File: src/rtl/baccarat_pkg.sv
`default_nettype none
// +--------------------------------------------------------------------+
// | Module : baccarat_pkg                                              |
// | Desc   : Shared state encoding, card codes and scoring helpers.    |
// | Rev    : 1.0                                                       |
// +--------------------------------------------------------------------+
package baccarat_pkg;

  typedef enum logic [3:0] {
    S_IDLE = 4'd0,
    S_P1   = 4'd1,
    S_D1   = 4'd2,
    S_P2   = 4'd3,
    S_D2   = 4'd4,
    S_EVAL = 4'd5,
    S_P3   = 4'd6,
    S_BANK = 4'd7,
    S_D3   = 4'd8,
    S_DONE = 4'd9
  } state_t;

  localparam logic [3:0] CARD_NONE = 4'd0;
  localparam logic [3:0] CARD_A    = 4'd1;
  localparam logic [3:0] CARD_9    = 4'd9;
  localparam logic [3:0] CARD_T    = 4'd10;
  localparam logic [3:0] CARD_J    = 4'd11;
  localparam logic [3:0] CARD_Q    = 4'd12;
  localparam logic [3:0] CARD_K    = 4'd13;

  // Tens, faces, "no card" and any illegal code all score zero.
  function automatic logic [3:0] card_points(input logic [3:0] code);
    if (code >= CARD_A && code <= CARD_9) return code;
    return 4'd0;
  endfunction

  function automatic logic dealer_draws(input logic [3:0] dscore, input logic [3:0] pts);
    case (dscore)
      4'd0, 4'd1, 4'd2: return 1'b1;
      4'd3:             return (pts != 4'd8);
      4'd4:             return (pts >= 4'd2) && (pts <= 4'd7);
      4'd5:             return (pts >= 4'd4) && (pts <= 4'd7);
      4'd6:             return (pts >= 4'd6) && (pts <= 4'd7);
      default:          return 1'b0;
    endcase
  endfunction

endpackage
`default_nettype wire

File: src/rtl/baccarat_bank_rule.sv
`default_nettype none
// +--------------------------------------------------------------------+
// | Module : baccarat_bank_rule                                        |
// | Desc   : Dealer third-card decision after the player has drawn.    |
// | Rev    : 1.0                                                       |
// +--------------------------------------------------------------------+
module baccarat_bank_rule
  import baccarat_pkg::*;
(
  input  logic [3:0] dscore,
  input  logic [3:0] pcard3,
  output logic       draw
);

  logic [3:0] w_pts;

  assign w_pts = card_points(pcard3);
  assign draw  = dealer_draws(dscore, w_pts);

endmodule
`default_nettype wire

File: src/rtl/baccarat_fsm.sv
`default_nettype none
// +--------------------------------------------------------------------+
// | Module : baccarat_fsm                                              |
// | Desc   : Sequences card load strobes and drives the win lights.    |
// | Rev    : 1.0                                                       |
// +--------------------------------------------------------------------+
module baccarat_fsm
  import baccarat_pkg::*;
#(
  parameter int unsigned NATURAL_MIN     = 8,
  parameter int unsigned PLAYER_DRAW_MAX = 5
) (
  input  logic       slow_clock,
  input  logic       reset,
  input  logic [3:0] pscore,
  input  logic [3:0] dscore,
  input  logic [3:0] pcard3,
  output logic       load_pcard1,
  output logic       load_pcard2,
  output logic       load_pcard3,
  output logic       load_dcard1,
  output logic       load_dcard2,
  output logic       load_dcard3,
  output logic       player_win_light,
  output logic       dealer_win_light
);

  localparam logic [3:0] c_NATURAL_MIN     = 4'(NATURAL_MIN);
  localparam logic [3:0] c_PLAYER_DRAW_MAX = 4'(PLAYER_DRAW_MAX);

  state_t r_state;
  state_t w_next;
  logic   w_bank_draw;
  logic   w_natural;

  baccarat_bank_rule u_bank_rule (
    .dscore (dscore),
    .pcard3 (pcard3),
    .draw   (w_bank_draw)
  );

  assign w_natural = (pscore >= c_NATURAL_MIN) || (dscore >= c_NATURAL_MIN);

  always_ff @(posedge slow_clock) begin
    if (reset) r_state <= S_IDLE;
    else       r_state <= w_next;
  end

  always_comb begin
    w_next           = S_IDLE;
    load_pcard1      = 1'b0;
    load_pcard2      = 1'b0;
    load_pcard3      = 1'b0;
    load_dcard1      = 1'b0;
    load_dcard2      = 1'b0;
    load_dcard3      = 1'b0;
    player_win_light = 1'b0;
    dealer_win_light = 1'b0;
    case (r_state)
      S_IDLE: w_next = S_P1;
      S_P1: begin
        load_pcard1 = 1'b1;
        w_next      = S_D1;
      end
      S_D1: begin
        load_dcard1 = 1'b1;
        w_next      = S_P2;
      end
      S_P2: begin
        load_pcard2 = 1'b1;
        w_next      = S_D2;
      end
      S_D2: begin
        load_dcard2 = 1'b1;
        w_next      = S_EVAL;
      end
      S_EVAL: begin
        if (w_natural)                        w_next = S_DONE;
        else if (pscore <= c_PLAYER_DRAW_MAX) w_next = S_P3;
        else if (dscore <= c_PLAYER_DRAW_MAX) w_next = S_D3;
        else                                  w_next = S_DONE;
      end
      S_P3: begin
        load_pcard3 = 1'b1;
        w_next      = S_BANK;
      end
      // Player's third card is in its register by now, so pcard3 is valid.
      S_BANK: w_next = w_bank_draw ? S_D3 : S_DONE;
      S_D3: begin
        load_dcard3 = 1'b1;
        w_next      = S_DONE;
      end
      S_DONE: begin
        w_next           = S_DONE;
        player_win_light = (pscore >= dscore);
        dealer_win_light = (dscore >= pscore);
      end
      default: w_next = S_IDLE;
    endcase
  end

endmodule
`default_nettype wire

File: config.mk
export PLATFORM = asap7
export DESIGN_NAME = baccarat_fsm
export DESIGN_NICKNAME = d
export VERILOG_FILES = /design/src/rtl/baccarat_pkg.sv /design/src/rtl/baccarat_bank_rule.sv /design/src/rtl/baccarat_fsm.sv
export SDC_FILE = /design/constraint.sdc
export NUM_CORES = 1
export LEC_CHECK = 0
export BUFFER_PORTS_ARGS = -buffer_cell BUFx3_ASAP7_75t_R
export CORE_AREA = 1 1 5.1 5.3
export CORNER = BC
export CTS_BUF_LIST = BUFx4_ASAP7_75t_R BUFx8_ASAP7_75t_R BUFx16f_ASAP7_75t_R
export DETAILED_ROUTE_END_ITERATION = 7
export DIE_AREA = 0 0 6.1 6.3
export GPL_TIMING_DRIVEN = 0
export PLACE_DENSITY = 0.75
export SYNTH_ARGS = -nofsm -noshare
export SYNTH_HDL_FRONTEND = slang
export SYNTH_HIERARCHICAL = 1
export SYNTH_MINIMUM_KEEP_SIZE = 0
export SYNTH_SLANG_ARGS = --single-unit
File: constraint.sdc
# times in ps, capacitances in fF
create_clock -name slow_clock -period 340 [get_ports slow_clock]
set_clock_uncertainty 5 [all_clocks]
set_input_delay 68 -clock slow_clock [delete_from_list [all_inputs] [get_ports slow_clock]]
set_output_delay 68 -clock slow_clock [all_outputs]
set_load 2 [all_outputs]
# --- After elaboration in Yosys (flattened, before gate mapping) ---
# Cells that the tools add are included.
op_classes:
  magnitude_cmp: 12
  n_eq_ne: 16
  n_mux: 17
  reduce_logical: 9
op_table:
  columns: ["operator", "count"]
  rows:
  - ["one-hot mux 4 bit (9 select lines)", 1]
  - ["== test 4 x 3 -> 1 bit (second input constant)", 7]
  - ["== test 4 x 2 -> 1 bit (second input constant)", 4]
  - ["2-to-1 mux 4 bit", 4]
  - ["<= comparator 4 x 3 -> 1 bit (second input constant)", 3]
  - ["2-to-1 mux 1 bit", 11]
  - ["== test 4 x 1 -> 1 bit (second input constant)", 2]
  - ["== test 4 bit (second input constant)", 2]
  - [">= comparator 4 x 3 -> 1 bit (second input constant)", 2]
  - [">= comparator 4 bit", 2]
  - [">= comparator 4 bit (second input constant)", 2]
  - ["zero test 4 bit", 2]
  - ["one-hot mux 1 bit (5 select lines)", 1]
  - [">= comparator 4 x 1 -> 1 bit (second input constant)", 1]
  - [">= comparator 4 x 2 -> 1 bit (second input constant)", 1]
  - ["<= comparator 4 bit (second input constant)", 1]
  - ["logical AND 1 bit", 4]
  - ["inequality test 4 bit (second input constant)", 1]
  - ["OR reduction 3 bit", 1]
  - ["OR reduction 2 bit", 1]
  - ["logical OR 1 bit", 1]
totals:
  register_bits: 4
  in_bits: 14
  output_inout_bits: 8
  elab_cells: 55

# --- Logic depth before layout (Yosys ltp) ---
# Gate-level depths: netlist of the first run.
logic_depth:
  word_depth: 9
  depth_mapped: 7

# --- Cells and area by module ---
# The synthesis of the first run kept the hierarchy.
modules_own_cells:
  columns: ["module", "instances", "cells_per_inst", "area_each_um2", "seq_area_each_um2"]
  rows:
  - ["baccarat_fsm", 1, 58, 6.678, 1.166]
  - ["baccarat_bank_rule", 1, 8, 0.773, 0.000]

# --- Least setup slack after synthesis of the first run ---
# Ideal clock, no wire load.
synth_path:
  kind: "input-to-output"
  start: "input port dscore[2]"
  end: "output port player_win_light"
  arrival_time_ps: 142.1
  required_ps: 267.0
  slack_ps: 124.9
  stages: 4
  n_path_buf: 0
  cell_sequence: "XOR2x2 -> AOI21x1 -> AND4x1 -> AO31x2"
synth_between:
  elab_chain_len: 2
synth_rtl:
  columns: ["element", "line_no", "source"]
  rows:
  - ["start, declared", "baccarat_fsm.sv:16", "input logic [3:0] dscore,"]
  - [">= comparator 4 bit", "baccarat_fsm.sv:95", "player_win_light = (pscore >= dscore);"]
  - ["2-to-1 mux 1 bit", "baccarat_fsm.sv:59", "case (r_state)"]
  - ["end, declared", "baccarat_fsm.sv:24", "output logic player_win_light,"]
# No other way between the ends.

# --- Worst setup path after layout of the first run ---
layout_path:
  start: "register r_state[0]"
  end: "output port player_win_light"
layout_between:
  elab_chain_len: 2
layout_rtl:
  columns: ["element", "line_no", "source"]
  rows:
  - ["start, declared", "baccarat_fsm.sv:31", "state_t r_state;"]
  - ["start signal, assigned", "baccarat_fsm.sv:46", "else r_state <= w_next;"]
  - ["== test 4 bit", "baccarat_fsm.sv:59", null]
  - ["2-to-1 mux 1 bit", "baccarat_fsm.sv:59", null]
# No other way between the ends.

==> flow_metrics.py, run 1 <==
metrics = {
    "placed_design": {
        "dpl.hpwl_um": 121,
        "port_buffers": 21,
        "place_congestion": 0.473,
    },
    "clock_tree": {
        "numClockSinks": 4,
        "insertion_delay_ps": 33,
        "clockBufferDepth": 2,
        "ctsResizeCount": 0,
        "h-tree-depth": 1,
        "cts_made_buffers": 3,
        "cts_tree": "done",
        "cts_hold_buffers": 0,
        "clkTransAtPathRegs_ps": 7,
        "post-cts-setup-buffer-count": 0,
        "cts-root-buf": "BUFx4",
    },
    "sta": {
        "rsz0062_at_grt": "no",
        "relSlewSlack_pct": 83.3,
        "clock.fmax_ghz": 3.82,
        "period_share_pct": 77.0,
        "min_period_ps": 262,
        "finalHoldViolations": 0,
        "worst_pin_slew_ps": 53.4,
        "setup_tns_ps": 0,
        "finalMaxSlewViolations": 0,
        "finalSetupViolations": 0,
    },
    "pwr": {
        "power_density_nw_per_um2": 7660,
        "p_leak_nw": 6.84,
        "p_total_mw": 0.0802,
        "ir_drop_mv": 2.38,
    },
    "hold_path": {
        "min_path_cells": 3,
        "hold_path_class": "input pin to flop",
        "worst_hold_path.endpoint": "r_state[2]",
        "min_from": "reset",
    },
    "setup_path": {
        "path_cells": "INVx4 > AND4x1 > AND4x1 > AO31x2 > BUFx3",
        "crit_path_max_incr_delay_ps": 54,
        "r2r_start": "r_state[0]",
        "crit_required_ps": 267,
        "startpoint_type": "flop",
        "cp_max_fo": 7,
        "arrival_ps": 189,
        "reg2reg_setup_slack_ps": 191,
        "r2r_end": "r_state[0]",
        "crit_type": "flop to output port",
        "r2r_cells": 4,
        "endpoint_kind": "output port",
        "crit_top_cell": "AND4x1",
        "crit_path_top_delay_cell": "DFFHQNx1",
    },
    "synthesis": {
        "ys_ff_latch": 4,
        "async_flop_share_pct": 0,
        "syn_inst": 66,
        "synth.top_cell.area_share_pct": 15.7,
        "syn_nets": 80,
        "synth_warnings": 33,
        "ys.flop_type": "DFFHQNx1",
        "ys_types": 26,
        "synth_area_per_cell_um2": 0.113,
        "synth.area.top_cells": "DFFHQNx1, AND4x1, AND3x1",
        "yosysTopAreaCell": "DFFHQNx1",
        "ys_seq_area_share_pct": 15.7,
        "syn_area_um2": 7.45,
    },
    "detailed_routing": {
        "wire_per_inst_um": 1.19,
        "viasPerCell": 5.33,
        "dr.pass1.iters": 1,
        "num_vias": 639,
        "drtAntennaViolNets": 0,
        "drc": 0,
        "drt-total-wl_um": 143,
        "drt_iter0_markers": 0,
    },
    "layout": {
        "syn2layout_area_growth_pct": 40.5,
        "nNetsFinal": 106,
        "largest-register": "r_state",
        "largestRegisters": "r_state: 4 flops",
        "largest_reg_flops": 4,
        "fillers": 94,
        "layout-drive-gt1-share_pct": 50.0,
        "n_antenna_cell": 0,
    },
    "floorplan": {
        "io_pins": 22,
        "die_h_um": 6.30,
        "start_util_pct": 45.4,
        "core_area_um2": 16.4,
        "die_area_um2": 38.4,
        "rows": 15,
        "die_x_um": 6.10,
    },
    "global_route": {
        "grt-ovfl-total": 0,
        "grt_max_degree": 11,
        "grt_pass1_vias": 649,
        "grt_pass1_wl_um": 239,
        "grt_use_total_pct": 4.81,
    },
    "job": {
        "maxCapViolCount": 0,
    },
    "run_status": {
        "status": "completed",
    },
}
## final cells by class
type                    instances  area [um2]  share of cell area (%)
plain buffers                   2       0.262                    2.51
clock buffers                   3       0.306                    2.92
inverters                      11       0.554                    5.29
multi-input cells              49        5.47                    52.2
flip-flops and latches          4        1.17                    11.1
well taps                      30       0.875                    8.36
repair buffers                 21        1.84                    17.5
## routing by layer
| layer | track usage, % | share of wire [%] | wire length, um | up-vias |
|---|---|---|---|---|
| M1 | - | - | - | 282 |
| M2 | 10.5 | 41 | 58 | 310 |
| M3 | 7.97 | 43 | 61 | 28 |
| M4 | 2.06 | 7.7 | 11 | 19 |
| M5 | 3.48 | 8.4 | 12 | 0 |
| M6 | 0 | 0 | 0 | 0 |
| M7 | 0 | 0 | 0 | - |
## worst max-delay path: cells and delay by family, from the launching register on
family	cells	cell delay, ps
flops	1	54
simple gates	2	53
buf+inv	2	28
compound gates	1	18
## cells in the final DEF, fill, tap and decap left out, drive strengths merged, types with 2 or more instances in the layout
master / count
AND3: 7
OA21: 2
NAND2: 5
AND2: 3
DFFHQN: 4
XNOR2: 2
AOI21: 4
AO21: 5
OA31: 2
MAJ: 2
INV: 11
NOR2: 2
BUF: 26
AND4: 7
## Yosys cell counts, drive strengths merged, types with 3 or more instances
cell type / n
AO21: 5
INV: 11
NAND2: 5
AND3: 7
AND2: 3
AOI21: 4
AND4: 7
DFFHQN: 4
## stage by stage
stage	std cells	setup slack, ps	hold slack [ps]	utilization (%)	cell area, um2
after global placement	117	96.3	49.8	62.0	10.2
after detailed placement	117	95.0	49.2	62.0	10.2
after global routing	120	74.1	47.9	63.8	10.5
after floorplan	66	125	44.5	-	7.45
after CTS	120	78.6	48.0	63.8	10.5
final	120	78.2	47.9	63.8	10.5
## worst max-delay path by stage
stage,slack [ps],cells after the start,to,startpoint
2_1_floorplan,125,4,player_win_light,dscore[2]
3_3_place_gp,96,6,player_win_light,dscore[2]
3_5_place_dp,95,6,player_win_light,dscore[2]
4_1_cts,79,5,player_win_light,r_state[0]
5_1_grt,74,5,player_win_light,r_state[0]
6_report,78,5,player_win_light,r_state[0]
## report_power, final
part / internal, mW / switching, mW / leakage [nW]
Sequential: 0.0195 / 0.00180 / 0.648
Combinational: 0.0169 / 0.0141 / 5.97
Clock: 0.0209 / 0.00700 / 0.228
## cell families (layout without fill, tap and decap cells)
kind of cell	after synthesis	after routing	share of synthesized area, %
buffers and inverters	13	37	11.0
AOI/OAI and AO/OA	18	18	31.3
and+or+nand+nor	26	26	32.1
DFF	4	4	15.7
adders and majority gates	2	2	3.52
xor gates and xnor gates	3	3	6.46
Note: power is estimated with default switching activity, not from simulation.
==> run 2: changes to the inputs <==
- ABC_AREA: not set -> 1
- CORE_AREA: 1 1 5.1 5.3 -> 1 1 5.3 5.5
- DIE_AREA: 0 0 6.1 6.3 -> 0 0 6.3 6.5
- PLACE_DENSITY: 0.75 -> 0.77
- clock period: 340 -> 265 ps (I/O delays scaled with it)
==> run 2 against run 1 <==
Combinational power grew 62%; non-clock buffer count shrank 2; power grew 45%; critical endpoint unchanged; worst setup slack lost 36 ps; clock power grew 28%; synthesized cell count grew 23%; global-route usage grew 0.35 points.
==> flow_metrics.py, run 2 <==
metrics = {
    "run_status": {
        "status": "completed",
    },
    "sta": {
        "worst_pin_slew_ps": 55.6,
        "period_share_pct": 84.1,
        "clock.fmax_ghz": 4.49,
        "relSlewSlack_pct": 82.6,
        "finalHoldViolations": 0,
        "min_period_ps": 223,
        "setup_ws_ps": 42.3,
        "finalSetupViolations": 0,
        "finalMaxSlewViolations": 0,
        "rsz0062_at_grt": "no",
        "setup_tns_ps": 0,
    },
    "placed_design": {
        "place_congestion": 0.496,
        "port_buffers": 21,
        "place_area_um2": 11.6,
        "dpl.hpwl_um": 136,
        "pre_cts_ws_ps": 61.5,
    },
    "detailed_routing": {
        "drtAntennaViolNets": 0,
        "wire_per_inst_um": 1.08,
        "wl_m4_um": 5,
        "num_vias": 721,
        "drt-total-wl_um": 148,
        "dr.pass1.iters": 1,
        "m2_length_um": 55,
        "viasPerCell": 5.26,
        "drt_iter0_markers": 0,
        "drc": 0,
        "m3_length_um": 69,
    },
    "layout": {
        "n_antenna_cell": 0,
        "largest-register": "r_state",
        "final_common_cell": "BUFx3",
        "layout-drive-gt1-share_pct": 42.9,
        "fin_util_pct": 64.6,
        "largestRegisters": "r_state: 4 flops",
        "mostFrequentLayoutCells": "BUFx3, NOR2x1, NAND2x1, INVx1, AOI21x1",
        "largest_reg_flops": 4,
        "fin_area_um2": 11.9,
        "nNetsFinal": 121,
        "syn2layout_area_growth_pct": 34.9,
    },
    "setup_path": {
        "endpoint_kind": "output port",
        "cp_max_fo": 5,
        "startpoint_type": "flop",
        "crit_required_ps": 207,
        "arrival_ps": 165,
        "reg2reg_setup_slack_ps": 126,
        "crit_type": "flop to output port",
    },
    "floorplan": {
        "die_h_um": 6.50,
        "core_area_um2": 18.4,
        "die_area_um2": 41.0,
        "io_pins": 22,
        "rows": 16,
        "die_x_um": 6.30,
        "start_util_pct": 47.9,
    },
    "synthesis": {
        "yosysTopAreaCell": "DFFHQNx1",
        "synth_warnings": 33,
        "ys_types": 24,
        "ys.flop_type": "DFFHQNx1",
        "synth.top_cell.area_share_pct": 13.2,
        "async_flop_share_pct": 0,
        "synth_area_per_cell_um2": 0.109,
        "syn_nets": 95,
        "ys_ff_latch": 4,
        "synth.area.top_cells": "DFFHQNx1, AOI21x1, NOR2x1",
        "ys_seq_area_share_pct": 13.2,
        "syn_area_um2": 8.82,
        "yosysMostFrequentCell": "NOR2x1",
        "syn_inst": 81,
        "synth_common_cells": "NOR2x1, INVx1, NAND2x1",
    },
    "global_route": {
        "grt_pass1_vias": 726,
        "grt_max_degree": 6,
        "grt_pass1_wl_um": 269,
        "grt-ovfl-total": 0,
        "grt_use_total_pct": 5.16,
    },
    "pwr": {
        "power.internal_mw": 0.0740,
        "combPwrFrac_pct": 43.2,
        "power.share.switching_pct": 36.3,
        "p_switching_mw": 0.0421,
        "clkPwrFrac_pct": 30.6,
        "pwr-share-seq_pct": 26.1,
        "ir_drop_mv": 2.17,
        "power_density_nw_per_um2": 9760,
        "p_total_mw": 0.116,
        "p_leak_nw": 7.50,
    },
    "job": {
        "maxCapViolCount": 0,
    },
    "clock_tree": {
        "ctsResizeCount": 0,
        "post-cts-setup-buffer-count": 0,
        "clkTransAtPathRegs_ps": 7,
        "cts_hold_buffers": 0,
        "clockBufferDepth": 2,
        "cts_made_buffers": 3,
        "cts_tree": "done",
        "cts-root-buf": "BUFx4",
        "numClockSinks": 4,
        "insertion_delay_ps": 33,
        "h-tree-depth": 1,
    },
    "hold_path": {
        "hold_path_class": "input pin to flop",
    },
}
run 2: changes by cell type after synthesis, sizes merged, moves of 3 or more:
cell	delta
NAND2	+11
INV	+6
AND4	-6
AO21	-3
AND3	-7
AOI21	+6
NOR2	+13
OAI21	+5
run 2: area by class of cell:
cell class / instances / area [um2]
repair buffers: 21 / 1.84
flip-flops and latches: 4 / 1.17
well taps: 32 / 0.933
fillers: 125 / 6.53
inverters: 17 / 0.919
multi-input cells: 60 / 6.74
clock buffers: 3 / 0.306
run 2: cell families (layout without fill, tap and decap cells):
group / after synthesis / count (layout) / synth area share [%]
DFF: 4 / 4 / 13.2
xor gates and xnor gates: 2 / 2 / 3.80
and+or+nand+nor: 38 / 38 / 46.4
buffers and inverters: 17 / 41 / 10.4
AOI/OAI and AO/OA: 20 / 20 / 26.1
run 2: critical path: stages, from the launching register on:
cell      delay [ps]
DFFHQNx1          55
INVx2             16
NAND2x1           16
NOR2x1            14
INVx1              9
AOI21x1            7
BUFx3             14
run 2: final timing paths:
path                                 start               end  cells after the start
worst max register to register  r_state[1]        r_state[2]                      4
worst min-delay path                 reset        r_state[0]                      3
worst min register to register  r_state[0]        r_state[0]                      4
worst max-delay path            r_state[3]  player_win_light                      6
run 2: metrics by stage:
step / cells / hold WS [ps]
detailed placement: 134 / 65.0
global placement: 134 / 64.5
CTS: 137 / 35.3
finish: 137 / 35.8
global route: 137 / 36.2
floorplan: 81 / 57.5
run 2: routing by layer:
layer / vias up / track usage, % / share of wire [%]
M6: 0 / 0 / 0
M3: 26 / 9.48 / 47
M5: 0 / 4.97 / 11
M4: 25 / 1.30 / 3.4
M1: 298 / - / -
M7: - / 0 / 0
M2: 372 / 9.86 / 37
run 2: power by group through the flow:
| stage | clock network, mW | registers [mW] | logic (mW) |
|---|---|---|---|
| 2_1_floorplan | 0 | 0.0304 | 0.0361 |
| 3_3_place_gp | 0 | 0.0307 | 0.0500 |
| 3_5_place_dp | 0 | 0.0308 | 0.0505 |
| 4_1_cts | 0.0361 | 0.0304 | 0.0506 |
| 5_1_grt | 0.0381 | 0.0305 | 0.0525 |
| 6_report | 0.0356 | 0.0303 | 0.0502 |
==> run 3: changes to the inputs <==
- ABC_AREA: 1 -> 0
- PLACE_DENSITY: 0.77 -> 0.72
- clock period: 265 -> 200 ps (I/O delays scaled with it)
==> run 3 against run 2 <==
The flow now finishes with violations (setup timing); sequential share of layout area rose by 0.50 points; critical path depth fell by 1; register-to-register slack got worse by 75 ps; power rose by 25%; global-route usage fell by 0.052 points; critical endpoint unchanged; largest power group unchanged.
==> flow_metrics.py, run 3 (synthesis gave the netlist of run 1 again) <==
metrics = {
    "layout": {
        "fin_util_pct": 63.0,
        "largestRegisters": "r_state: 4 flops",
        "largest-register": "r_state",
        "mostFrequentLayoutCells": "BUFx3, INVx1, AND4x1",
        "layout-drive-gt1-share_pct": 58.2,
        "syn2layout_area_growth_pct": 55.8,
        "final_common_cell": "BUFx3",
        "largest_reg_flops": 4,
        "nNetsFinal": 114,
        "n_antenna_cell": 0,
    },
    "run_status": {
        "violations": "setup timing",
        "status": "finished with violations",
    },
    "floorplan": {
        "die_h_um": 6.50,
        "core_area_um2": 18.4,
        "rows": 16,
        "die_x_um": 6.30,
        "die_area_um2": 41.0,
        "start_util_pct": 40.4,
        "io_pins": 22,
    },
    "clock_tree": {
        "clockBufferDepth": 2,
        "cts_tree": "done",
        "cts-root-buf": "BUFx4",
        "insertion_delay_ps": 33,
        "h-tree-depth": 1,
        "clkTransAtPathRegs_ps": 8,
        "cts_made_buffers": 3,
        "numClockSinks": 4,
    },
    "setup_path": {
        "crit_path_top_delay_cell": "DFFHQNx2",
        "path_cells": "INVx2 > AND4x1 > AND4x1 > AO31x2 > BUFx3",
        "r2r_cells": 6,
        "reg2reg_setup_slack_ps": 52,
        "crit_path_max_incr_delay_ps": 43,
        "endpoint_kind": "output port",
        "r2r_end": "r_state[0]",
        "crit_top_cell": "AND4x1",
        "startpoint_type": "flop",
        "r2r_start": "r_state[1]",
        "arrival_ps": 169,
        "crit_type": "flop to output port",
        "crit_required_ps": 155,
        "cp_max_fo": 3,
    },
    "pwr": {
        "power.share.switching_pct": 28.6,
        "ir_drop_mv": 5.26,
        "power.internal_mw": 0.104,
        "p_leak_nw": 8.24,
        "clkPwrFrac_pct": 32.7,
        "power_density_nw_per_um2": 12500,
        "combPwrFrac_pct": 42.9,
        "p_switching_mw": 0.0415,
        "pwr-share-seq_pct": 24.4,
    },
    "sta": {
        "min_period_ps": 214,
        "rsz0062_at_grt": "yes",
        "worst_pin_slew_ps": 43.3,
        "setup_tns_ps": -14.5,
        "finalMaxSlewViolations": 0,
        "clock.fmax_ghz": 4.66,
        "finalHoldWorstSlack_ps": 20.3,
        "finalSetupViolations": 1,
        "finalHoldViolations": 0,
        "relSlewSlack_pct": 86.5,
        "setup_ws_ps": -14.5,
        "period_share_pct": 107,
    },
    "detailed_routing": {
        "wire_per_inst_um": 1.22,
        "num_vias": 693,
        "drc": 0,
        "drtAntennaViolNets": 0,
        "drt-total-wl_um": 158,
        "dr.pass1.iters": 3,
        "drt_iter0_markers": 14,
        "viasPerCell": 5.33,
    },
    "hold_path": {
        "hold_path_class": "input pin to flop",
        "min_from": "reset",
        "min_path_cells": 3,
        "worst_hold_path.endpoint": "r_state[2]",
    },
    "global_route": {
        "grt-ovfl-total": 0,
        "grt_max_degree": 11,
        "grt_use_total_pct": 5.11,
        "grt_pass1_wl_um": 271,
        "grt_pass1_vias": 702,
    },
    "placed_design": {
        "port_buffers": 21,
        "dpl.hpwl_um": 122,
        "place_congestion": 0.482,
    },
    "job": {
        "maxCapViolCount": 0,
    },
}
run 3: cell types whose count changed in the layout (fill, tap and decap cells not counted), sizes merged, moves of 6 or more:
cell   delta
NOR2     -13
NAND2    -11
BUF      +10
AND3      +7
AND4      +6
AOI21     -6
INV       -6
run 3: what timing repair did:
action	in CTS	in global routing
gates resized for setup	8	2
hold endpoints to repair	0	0
pin swaps	1	4
hold buffers	0	0
setup buffers	7	1
endpoints found under the setup margin	5	6
run 3: per-stage QoR:
stage               power [mW]  cell area, um2  std cells  setup WS, ps
floorplan               0.0718            7.45         66          21.1
global placement        0.0895            10.2        119          2.40
detailed placement      0.0898            10.2        119          2.31
CTS                      0.145            11.5        129         -15.2
global route             0.151            11.6        130         -18.3
finish                   0.145            11.6        130         -14.5
run 3: worst max path at each step:
stage,end,from,depth (start not counted)
global route,player_win_light,r_state[3],5
detailed placement,player_win_light,r_state[0],5
finish,player_win_light,r_state[3],5
CTS,player_win_light,r_state[1],5
global placement,player_win_light,r_state[0],5
floorplan,player_win_light,r_state[0],4
run 3: power groups by stage:
| stage | registers [mW] | clock network [mW] | logic [mW] |
|---|---|---|---|
| after global placement | 0.0368 | 0 | 0.0527 |
| after global routing | 0.0354 | 0.0512 | 0.0648 |
| after detailed placement | 0.0367 | 0 | 0.0531 |
| after floorplan | 0.0364 | 0 | 0.0354 |
| after CTS | 0.0354 | 0.0483 | 0.0612 |
| final | 0.0354 | 0.0475 | 0.0624 |
run 3: cell type report:
cell class / instances / area [um2]
fillers: 105 / 6.82
multi-input cells: 49 / 5.70
repair buffers: 29 / 2.65
flip-flops and latches: 4 / 1.20
well taps: 32 / 0.933
inverters: 11 / 0.554
clock buffers: 3 / 0.306
plain buffers: 2 / 0.262
run 3: per-layer routing:
metal | vias up | track usage, % | wire [um]
M7 | - | 0 | 0
M6 | 0 | 0 | 0
M5 | 0 | 3.70 | 15
M4 | 20 | 1.80 | 10
M3 | 39 | 9.17 | 72
M2 | 336 | 10.6 | 58
M1 | 298 | - | -
run 3: critical path, delay by kind of cell (launching register included):
kind | cells | cell delay, ps
flops | 1 | 43
buf+inv | 2 | 24
compound gates | 1 | 18
simple gates | 2 | 50
